`src/rtl/axis_cfg_lite_pkg.sv`:
```
// Shared constants for the AXI-Lite config slave:
// response codes, word-index slicing and write FSM states.
package axis_cfg_lite_pkg;

  localparam logic [1:0] RESP_OKAY = 2'b00;

  localparam int IDX_LSB = 2;

  typedef logic [1:0] wstate_t;

  localparam wstate_t W_IDLE   = 2'd0;
  localparam wstate_t W_COMMIT = 2'd1;
  localparam wstate_t W_RESP   = 2'd2;

endpackage

```
`src/rtl/axis_cfg_regfile.sv`:
```
// Shadow copy of every config word: one byte-merging
// write port and one registered read port.
module axis_cfg_regfile
  import axis_cfg_lite_pkg::*;
#(
  parameter int AW = 5,
  parameter int DW = 32
) (
  input  logic          clk,
  input  logic          rst,
  input  logic          we_i,
  input  logic [AW-1:0] waddr_i,
  input  logic [DW-1:0] wdata_i,
  input  logic [DW/8-1:0] wstrb_i,
  output logic [DW-1:0] merge_o,
  input  logic          re_i,
  input  logic [AW-1:0] raddr_i,
  output logic [DW-1:0] rdata_o
);

  localparam int NW = 1 << AW;
  localparam int NB = DW / 8;

  logic [DW-1:0] mem_q [NW];
  logic [DW-1:0] rdata_q;
  logic [DW-1:0] merge;

  // Unstrobed bytes keep the current shadow contents.
  always_comb begin
    merge = mem_q[waddr_i];
    for (int b = 0; b < NB; b++) begin
      if (wstrb_i[b]) merge[b*8 +: 8] = wdata_i[b*8 +: 8];
    end
  end

  always_ff @(posedge clk) begin
    if (rst) begin
      for (int i = 0; i < NW; i++) mem_q[i] <= '0;
      rdata_q <= '0;
    end else begin
      if (we_i) mem_q[waddr_i] <= merge;
      if (re_i) rdata_q <= mem_q[raddr_i];
    end
  end

  assign merge_o = merge;
  assign rdata_o = rdata_q;

endmodule

```
`src/rtl/axis_cfg_lite.sv`:
```
// AXI4-Lite slave emitting single-cycle config beats,
// with shadow read-back and one live status word.
module axis_cfg_lite
  import axis_cfg_lite_pkg::*;
#(
  parameter int CONFIG_AWIDTH  = 5,
  parameter int CONFIG_DWIDTH  = 32,
  parameter int AXI_ADDR_WIDTH = 32,
  parameter int STATUS_ADDR    = 31
) (
  input  logic                       clk,
  input  logic                       rst,
  input  logic [AXI_ADDR_WIDTH-1:0]  axi_awaddr,
  input  logic                       axi_awvalid,
  output logic                       axi_awready,
  input  logic [CONFIG_DWIDTH-1:0]   axi_wdata,
  input  logic [CONFIG_DWIDTH/8-1:0] axi_wstrb,
  input  logic                       axi_wvalid,
  output logic                       axi_wready,
  output logic [1:0]                 axi_bresp,
  output logic                       axi_bvalid,
  input  logic                       axi_bready,
  input  logic [AXI_ADDR_WIDTH-1:0]  axi_araddr,
  input  logic                       axi_arvalid,
  output logic                       axi_arready,
  output logic [CONFIG_DWIDTH-1:0]   axi_rdata,
  output logic [1:0]                 axi_rresp,
  output logic                       axi_rvalid,
  input  logic                       axi_rready,
  input  logic [CONFIG_DWIDTH-1:0]   status,
  output logic [CONFIG_AWIDTH-1:0]   cfg_addr,
  output logic [CONFIG_DWIDTH-1:0]   cfg_data,
  output logic                       cfg_valid
);

  localparam int AW = CONFIG_AWIDTH;
  localparam int DW = CONFIG_DWIDTH;
  localparam int SW = DW / 8;
  localparam logic [AW-1:0] STATUS_IDX = AW'(STATUS_ADDR);

  wstate_t       state_q, state_d;
  logic          aw_got_q, aw_got_d;
  logic          w_got_q, w_got_d;
  logic [AW-1:0] idx_q, idx_d;
  logic [DW-1:0] wdata_q, wdata_d;
  logic [SW-1:0] wstrb_q, wstrb_d;
  logic [AW-1:0] cfg_addr_q, cfg_addr_d;
  logic [DW-1:0] cfg_data_q, cfg_data_d;

  logic          rvalid_q;
  logic          sel_q;
  logic [DW-1:0] status_q;

  logic          aw_hs, w_hs, ar_hs, r_hs;
  logic          commit;
  logic [AW-1:0] ar_idx;
  logic [DW-1:0] merged;
  logic [DW-1:0] rf_rdata;
  logic          unused_ok;

  assign commit      = (state_q == W_COMMIT);
  assign axi_awready = (state_q == W_IDLE) & ~aw_got_q;
  assign axi_wready  = (state_q == W_IDLE) & ~w_got_q;
  assign aw_hs       = axi_awvalid & axi_awready;
  assign w_hs        = axi_wvalid & axi_wready;
  assign ar_idx      = axi_araddr[AW+1:IDX_LSB];

  always_comb begin
    state_d    = state_q;
    aw_got_d   = aw_got_q;
    w_got_d    = w_got_q;
    idx_d      = idx_q;
    wdata_d    = wdata_q;
    wstrb_d    = wstrb_q;
    cfg_addr_d = cfg_addr_q;
    cfg_data_d = cfg_data_q;
    unique case (state_q)
      W_IDLE: begin
        if (aw_hs) begin
          aw_got_d = 1'b1;
          idx_d    = axi_awaddr[AW+1:IDX_LSB];
        end
        if (w_hs) begin
          w_got_d = 1'b1;
          wdata_d = axi_wdata;
          wstrb_d = axi_wstrb;
        end
        if ((aw_got_q | aw_hs) & (w_got_q | w_hs))
          state_d = W_COMMIT;
      end
      W_COMMIT: begin
        state_d    = W_RESP;
        aw_got_d   = 1'b0;
        w_got_d    = 1'b0;
        cfg_addr_d = idx_q;
        cfg_data_d = merged;
      end
      W_RESP: begin
        if (axi_bready) state_d = W_IDLE;
      end
      default: state_d = W_IDLE;
    endcase
  end

  always_ff @(posedge clk) begin
    if (rst) begin
      state_q    <= W_IDLE;
      aw_got_q   <= 1'b0;
      w_got_q    <= 1'b0;
      idx_q      <= '0;
      wdata_q    <= '0;
      wstrb_q    <= '0;
      cfg_addr_q <= '0;
      cfg_data_q <= '0;
    end else begin
      state_q    <= state_d;
      aw_got_q   <= aw_got_d;
      w_got_q    <= w_got_d;
      idx_q      <= idx_d;
      wdata_q    <= wdata_d;
      wstrb_q    <= wstrb_d;
      cfg_addr_q <= cfg_addr_d;
      cfg_data_q <= cfg_data_d;
    end
  end

  // Beat fields are live during commit, then held in the _q copies.
  assign cfg_valid  = commit;
  assign cfg_addr   = commit ? idx_q : cfg_addr_q;
  assign cfg_data   = commit ? merged : cfg_data_q;
  assign axi_bvalid = (state_q == W_RESP);
  assign axi_bresp  = RESP_OKAY;

  assign axi_arready = ~rvalid_q;
  assign ar_hs       = axi_arvalid & ~rvalid_q;
  assign r_hs        = rvalid_q & axi_rready;

  always_ff @(posedge clk) begin
    if (rst) begin
      rvalid_q <= 1'b0;
      sel_q    <= 1'b0;
      status_q <= '0;
    end else begin
      if (ar_hs) begin
        rvalid_q <= 1'b1;
        sel_q    <= (ar_idx == STATUS_IDX);
        status_q <= status;
      end else if (r_hs) begin
        rvalid_q <= 1'b0;
      end
    end
  end

  assign axi_rvalid = rvalid_q;
  assign axi_rresp  = RESP_OKAY;
  assign axi_rdata  = sel_q ? status_q : rf_rdata;

  axis_cfg_regfile #(
    .AW (AW),
    .DW (DW)
  ) u_regfile (
    .clk     (clk),
    .rst     (rst),
    .we_i    (commit),
    .waddr_i (idx_q),
    .wdata_i (wdata_q),
    .wstrb_i (wstrb_q),
    .merge_o (merged),
    .re_i    (ar_hs),
    .raddr_i (ar_idx),
    .rdata_o (rf_rdata)
  );

  assign unused_ok = ^{axi_awaddr[AXI_ADDR_WIDTH-1:AW+2],
                       axi_awaddr[1:0],
                       axi_araddr[AXI_ADDR_WIDTH-1:AW+2],
                       axi_araddr[1:0]};

endmodule

```
`config.mk`:
```
export PLATFORM = ihp-sg13g2
export DESIGN_NAME = axis_cfg_lite
export DESIGN_NICKNAME = d
export VERILOG_FILES = /design/src/rtl/axis_cfg_lite_pkg.sv /design/src/rtl/axis_cfg_regfile.sv /design/src/rtl/axis_cfg_lite.sv
export SDC_FILE = /design/constraint.sdc
export NUM_CORES = 2
export LEC_CHECK = 0
export ABC_AREA = 1
export ABC_CLOCK_PERIOD_IN_PS = 1700
export BUFFER_PORTS_ARGS = -buffer_cell sg13g2_buf_2
export CAP_MARGIN = 40
export CORE_UTILIZATION = 47
export DETAILED_ROUTE_END_ITERATION = 8
export PLACE_DENSITY = 0.73
export SLEW_MARGIN = 15
export SYNTH_ARGS = -nofsm -noshare
export SYNTH_HDL_FRONTEND = slang
export SYNTH_SLANG_ARGS = --single-unit
```
`constraint.sdc`:
```
create_clock -name clk -period 1.7 [get_ports clk]
set_input_delay 0.17 -clock clk [delete_from_list [all_inputs] [get_ports clk]]
set_output_delay 0.17 -clock clk [all_outputs]
set_load 0.01 [all_outputs]
```
# After elaboration in Yosys (flattened, before gate mapping)
# Memory sizes are Yosys's and may differ from the RTL's. A register that Yosys moved wholly into a read port is not among the register bits.
# Index checks and enable logic that the tools add are counted.
# totals
register_bits	116
ram_bits	1024
in_bits	139
elab_cells	66
n_memories	1
# memory_table
memory	depth	width	read_ports	rd_clocked_by_memory_dff	write_ports	line	text
u_regfile.mem_q	32	32	2	2	32	axis_cfg_regfile.sv:24	logic [DW-1:0] mem_q [NW];
# op_classes
n_eq_ne	7
mux	26
bitwise	12
n_reduce_logical	9
# op_table
operator	count
two-way mux 32 bit	3
two-way mux 8 bit	4
OR reduction 32 bit	1
two-way mux 5 bit	4
two-way mux 1 bit	10
AND reduction 2 bit	5
bitwise AND 1 bit	7
case mux 2 bit (3 select lines)	1
equality test 5 bit (second input constant)	1
two-way mux 2 bit	2
inequality test 2 x 1 -> 1 bit (second input constant)	2
inequality test 2 bit (second input constant)	2
case mux 1 bit (2 select lines)	2
nonzero test 2 bit	2
NOT 1 bit	3
equality test 2 x 1 -> 1 bit (second input constant)	1
equality test 2 bit (second input constant)	1
zero test 2 bit	1
bitwise OR 1 bit	2

# Depth between registers and ports, before layout
# depth
ltp_word	7
ltp_mapped	16

# Cells and area by module
# Synthesis repeated with hierarchy kept, for this count alone.
# unflattened
hier_cells	10483
area_unflattened_um2	145918.9
# by_module_without_submodules
module	n_inst	cells_each	area_per_inst_um2
axis_cfg_regfile	1	9796	135016.2
axis_cfg_lite	1	687	10902.7

# Worst setup path before layout
# Ideal clock, no wire load.
# synth_timing
path_type	flip-flop to flip-flop
from	register (tool-made name)
to	memory u_regfile.mem_q[19][10]
setup_time_ps	116
t_arrival_ps	1296
required_ps	1584
setup_slack_ps	288
stages_incl_launch_ff	16
n_path_buf	6
period_less_slack_ps	1412
cell_sequence	dfrbpq_1 buf_16 buf_16 buf_16 buf_16 o21ai_1 nand3_1 nand2_2 nand2_2 nand2_2 nand3_1 nand2_2 buf_8 buf_16 nand2_2 nand2_2
# synth_rtl
element	line
end, declared	axis_cfg_regfile.sv:24

==> out/results.tsv <==
stage	metric	value	unit
status	outcome	finished, violations left	
status	violations	max-fanout violations, negative setup slack	
sta	worst_slew_pin_slew	0.769	ns
power	power.switching	21.1	mW
synth	synth_flop_cell	dfrbpq_1	
drt	wl_per_cell	33.4	um
grt	use_metal3	23.3	%
worst_setup_path	critPathKind	reg2out	
sta	final_hold_viol_count	0	
grt	busiest_layer	Metal2	
drt	wl_metal4	53.8	mm
clock_tree	clockBufferDepth	4	
grt	grt_max_degree	17	
clock_tree	cts_root_buf	buf_16	
placed_design	place_area	153000	um2
synth	synth_cell_type_count	35	
drt	drc	0	
power	leakage	9020	nW
sta	max_freq	397	MHz
cells_and_area	drive_above_1_share	19.3	%
worst_setup_path	critPathArrivalTime	2.35	ns
worst_setup_path	crit_required	1.53	ns
sta	rsz0062_at_grt	true	
drt	dr_wl_metal3	173	mm
clock_tree	cts_made_buffers	197	
worst_setup_path	r2r_slack	-0.77	ns
grt	grt_pass1_vias	72400	
min_path	hold_path.class	in2reg	
power	p_clk_share	31.5	%
placed_design	dp_hpwl	315	mm
worst_setup_path	r2r-end	cfg_data_q[31]$_SDFF_PP0_	
sta	worst_slack	-0.820	ns
floorplan	initial_utilization	47.2	%
cells_and_area	final_nets	12500	
worst_setup_path	reg2reg_depth	27	
placed_design	gp_congestion	0.568	
drt	viasPerCell	6.32	
sta	finalSetupViolCount	1096	
sta	period_minus_slack	2.52	ns
power	netSwitchingFraction	24.4	%
drt	route.layer.metal2.wl	183	mm
floorplan	ios	218	
flow_run	drv_cap	0	
cells_and_area	area_delta_synth_final	22.3	%
clock_tree	cts_max_level	5	
clock_tree	cts_tree	done	
synth	yosys_warnings	1	
grt	grt_usage	15.2	%
power	p_int	65.5	mW
floorplan	rows	143	
power	vdd_drop_max	15.9	mV
worst_setup_path	critPathMaxFanout	8	
synth	syn_avg_cell_area	14.3	um2
worst_setup_path	endpoint_kind	output pin	
synth	synth_seq_cells	1177	
floorplan	die_y	577	um
synth	synth_area	138000	um2
drt	drt_iter0_drc	7450	
drt	vias	77900	
cells_and_area	n_fill_cell	15400	
sta	report.final.slew_viol_count	0	
clock_tree	clock_latency	0.45	ns
power	power.density	513	nW/um2
grt	antenna_found_initial	1	
worst_setup_path	setup.worst_path.end	cfg_data[19]	
sta	skew	0.0280	ns
grt	metal4_usage	3.10	%
sta	fanout_violations	2	
drt	detail-route-antenna-nets	0	
power	p_seq_share	44.5	%
drt	wl	412	mm
synth	yosysSeqAreaShare	41.7	%
power	pwr-share-comb	24.0	%
drt	dr.pass1.iters	5	
sta	period_share	148	%
worst_setup_path	start_kind	flip-flop	
grt	grtUsagemetal2	35.7	%
placed_design	io_buffers	159	
grt	grt_overflow	0	
floorplan	die_area	333000	um2
grt	grt_pass1_wl	584	mm
clock_tree	clkTransAtPathRegs	0.03	ns
cells_and_area	stdcell_area	169000	um2
floorplan	core-area	293000	um2
synth	synth_cells	9661	
clock_tree	cts_sinks	1177	
sta	max_slew_margin	69.3	%
sta	holdWs	0.184	ns
floorplan	nWellTaps	0	
floorplan	die_x	577	um
-- power by group through the flow --
stage                     clock, mW  sequential [mW]  combinational (mW)
after floorplan                   0             38.7                13.0
after global placement            0             38.8                17.5
after detailed placement          0             38.8                17.7
after CTS                      27.1             38.5                19.2
after global routing           28.2             38.6                21.8
final                          27.3             38.5                20.8
-- worst min-delay path by stage --
stage                              startpoint                         to  slack, ns  cells after the start
global route                      axi_arvalid   status_q[0]$_SDFFE_PP0P_       0.03                      5
detailed placement   wdata_q[26]$_SDFFE_PP0P_   wdata_q[26]$_SDFFE_PP0P_       0.28                      2
global placement    status_q[12]$_SDFFE_PP0P_  status_q[12]$_SDFFE_PP0P_       0.28                      2
finish                          axi_awaddr[2]                  flip-flop       0.18                      3
CTS                             axi_awaddr[2]      idx_q[0]$_SDFFE_PP0P_       0.02                      3
floorplan           status_q[22]$_SDFFE_PP0P_  status_q[22]$_SDFFE_PP0P_       0.27                      2
-- worst max-delay path, stage by stage (launching register included) --
cell,delay [ns]
dfrbpq_2,0.20
buf_16,0.10
inv_16,0.05
buf_8,0.08
buf_8,0.09
buf_4,0.10
buf_1,0.08
nand2b_1,0.05
nand3_1,0.07
nand3_1,0.07
nand3_1,0.18
nand3_1,0.09
nand3_1,0.20
buf_2,0.14
nand3_1,0.09
nand2_2,0.10
buf_1,0.09
inv_2,0.04
buf_8,0.07
-- routing by layer --
metal   up-vias  part of all wire [%]
Metal1    36000                     -
Metal2    35900                    44
Metal3     5769                    42
Metal4      200                    13
Metal5        -                  0.59
-- metrics by stage --
step / TNS, ns / util [%] / power, mW / instances / setup WS (ns)
detailed placement: -366.36 / 52.3 / 56.5 / 11900 / -0.597
global placement: -302.98 / 52.3 / 56.3 / 11900 / -0.502
global route: -420.51 / 57.7 / 88.6 / 12300 / -1.01
finish: -301.76 / 57.7 / 86.6 / 12300 / -0.820
floorplan: 0 / - / 51.8 / 10800 / 0.288
CTS: -373.41 / 57.1 / 84.8 / 12400 / -0.910
-- placed cells by master (no fill, tap or decap), types with 9 or more instances in the layout --
master and n:
inv_1 634, buf_1 784, a21oi_1 652, inv_2 19, nand2_1 2796, buf_4 251
buf_16 322, buf_2 564, tiehi 1177, a221oi_1 32, a22oi_1 52, nand2_2 726
nor3_1 34, nand2b_1 281, nand3_1 958, nor2b_1 14, a21o_1 22, a21oi_2 20
buf_8 384, nor2_1 206, nand4_1 16, and3_1 10, inv_4 9, nor2_2 61
dlygate4sd3_1 79, o21ai_1 989, mux2_1 22, dfrbpq_1 1174
-- flip-flops by register name (all words and copies together), names as in the netlist, named ones only --
name and count:
w_got_q 1, sel_q 1, status_q 32, wdata_q 32, cfg_data_q 32, cfg_addr_q 5, idx_q 5, wstrb_q 4
aw_got_q 1, axi_rvalid 1, u_regfile.rdata_o 32, state_q 2, u_regfile.mem_q 1024
-- synth_stat cells, types with 8 or more instances --
| cell type | count | area (um2) |
|---|---|---|
| a21o_1 | 22 | 279 |
| a21oi_1 | 665 | 6030 |
| a221oi_1 | 32 | 464 |
| a22oi_1 | 52 | 564 |
| and3_1 | 10 | 127 |
| buf_1 | 78 | 566 |
| buf_16 | 135 | 6120 |
| buf_2 | 171 | 1550 |
| buf_4 | 288 | 4180 |
| buf_8 | 229 | 5400 |
| dfrbpq_1 | 1177 | 57700 |
| inv_1 | 648 | 3530 |
| inv_2 | 8 | 58.1 |
| mux2_1 | 22 | 399 |
| nand2_1 | 2922 | 21200 |
| nand2_2 | 600 | 6530 |
| nand2b_1 | 281 | 2550 |
| nand2b_2 | 8 | 116 |
| nand3_1 | 958 | 8690 |
| nand4_1 | 16 | 174 |
| nor2_1 | 227 | 1650 |
| nor2_2 | 40 | 435 |
| nor2b_1 | 14 | 127 |
| nor3_1 | 34 | 308 |
| o21ai_1 | 989 | 8970 |
-- cell families after synthesis --
family / after synthesis / share of synthesized area [%]
mux: 22 / 0.289
flops: 1177 / 41.7
other cells: 2 / 0.0105
buf+inv: 1565 / 15.6
simple gates: 5128 / 30.5
compound gates: 1767 / 11.9
-- layout make-up --
cell class	count	area [um2]	area share (%)
clock inverter	1	5.44	0.00322
sequential	1177	57700	34.1
inverter	664	3750	2.22
multi-input combinational	6917	59500	35.2
antenna	4	21.8	0.0129
timing repair buffer	2174	29900	17.7
clock buffer	210	9530	5.64
tie	1181	8570	5.07
-- timing repair --
| action | CTS | global route |
|---|---|---|
| gates cloned | 0 | 0 |
| setup endpoints to repair | 1098 | 1109 |
| resized for setup | 241 | 289 |
| pin swaps | 159 | 142 |
| hold endpoints to repair | 80 | 0 |
| setup buffers | 202 | 91 |
| hold buffers | 79 | 0 |
Power figures use the tool's default switching activity.
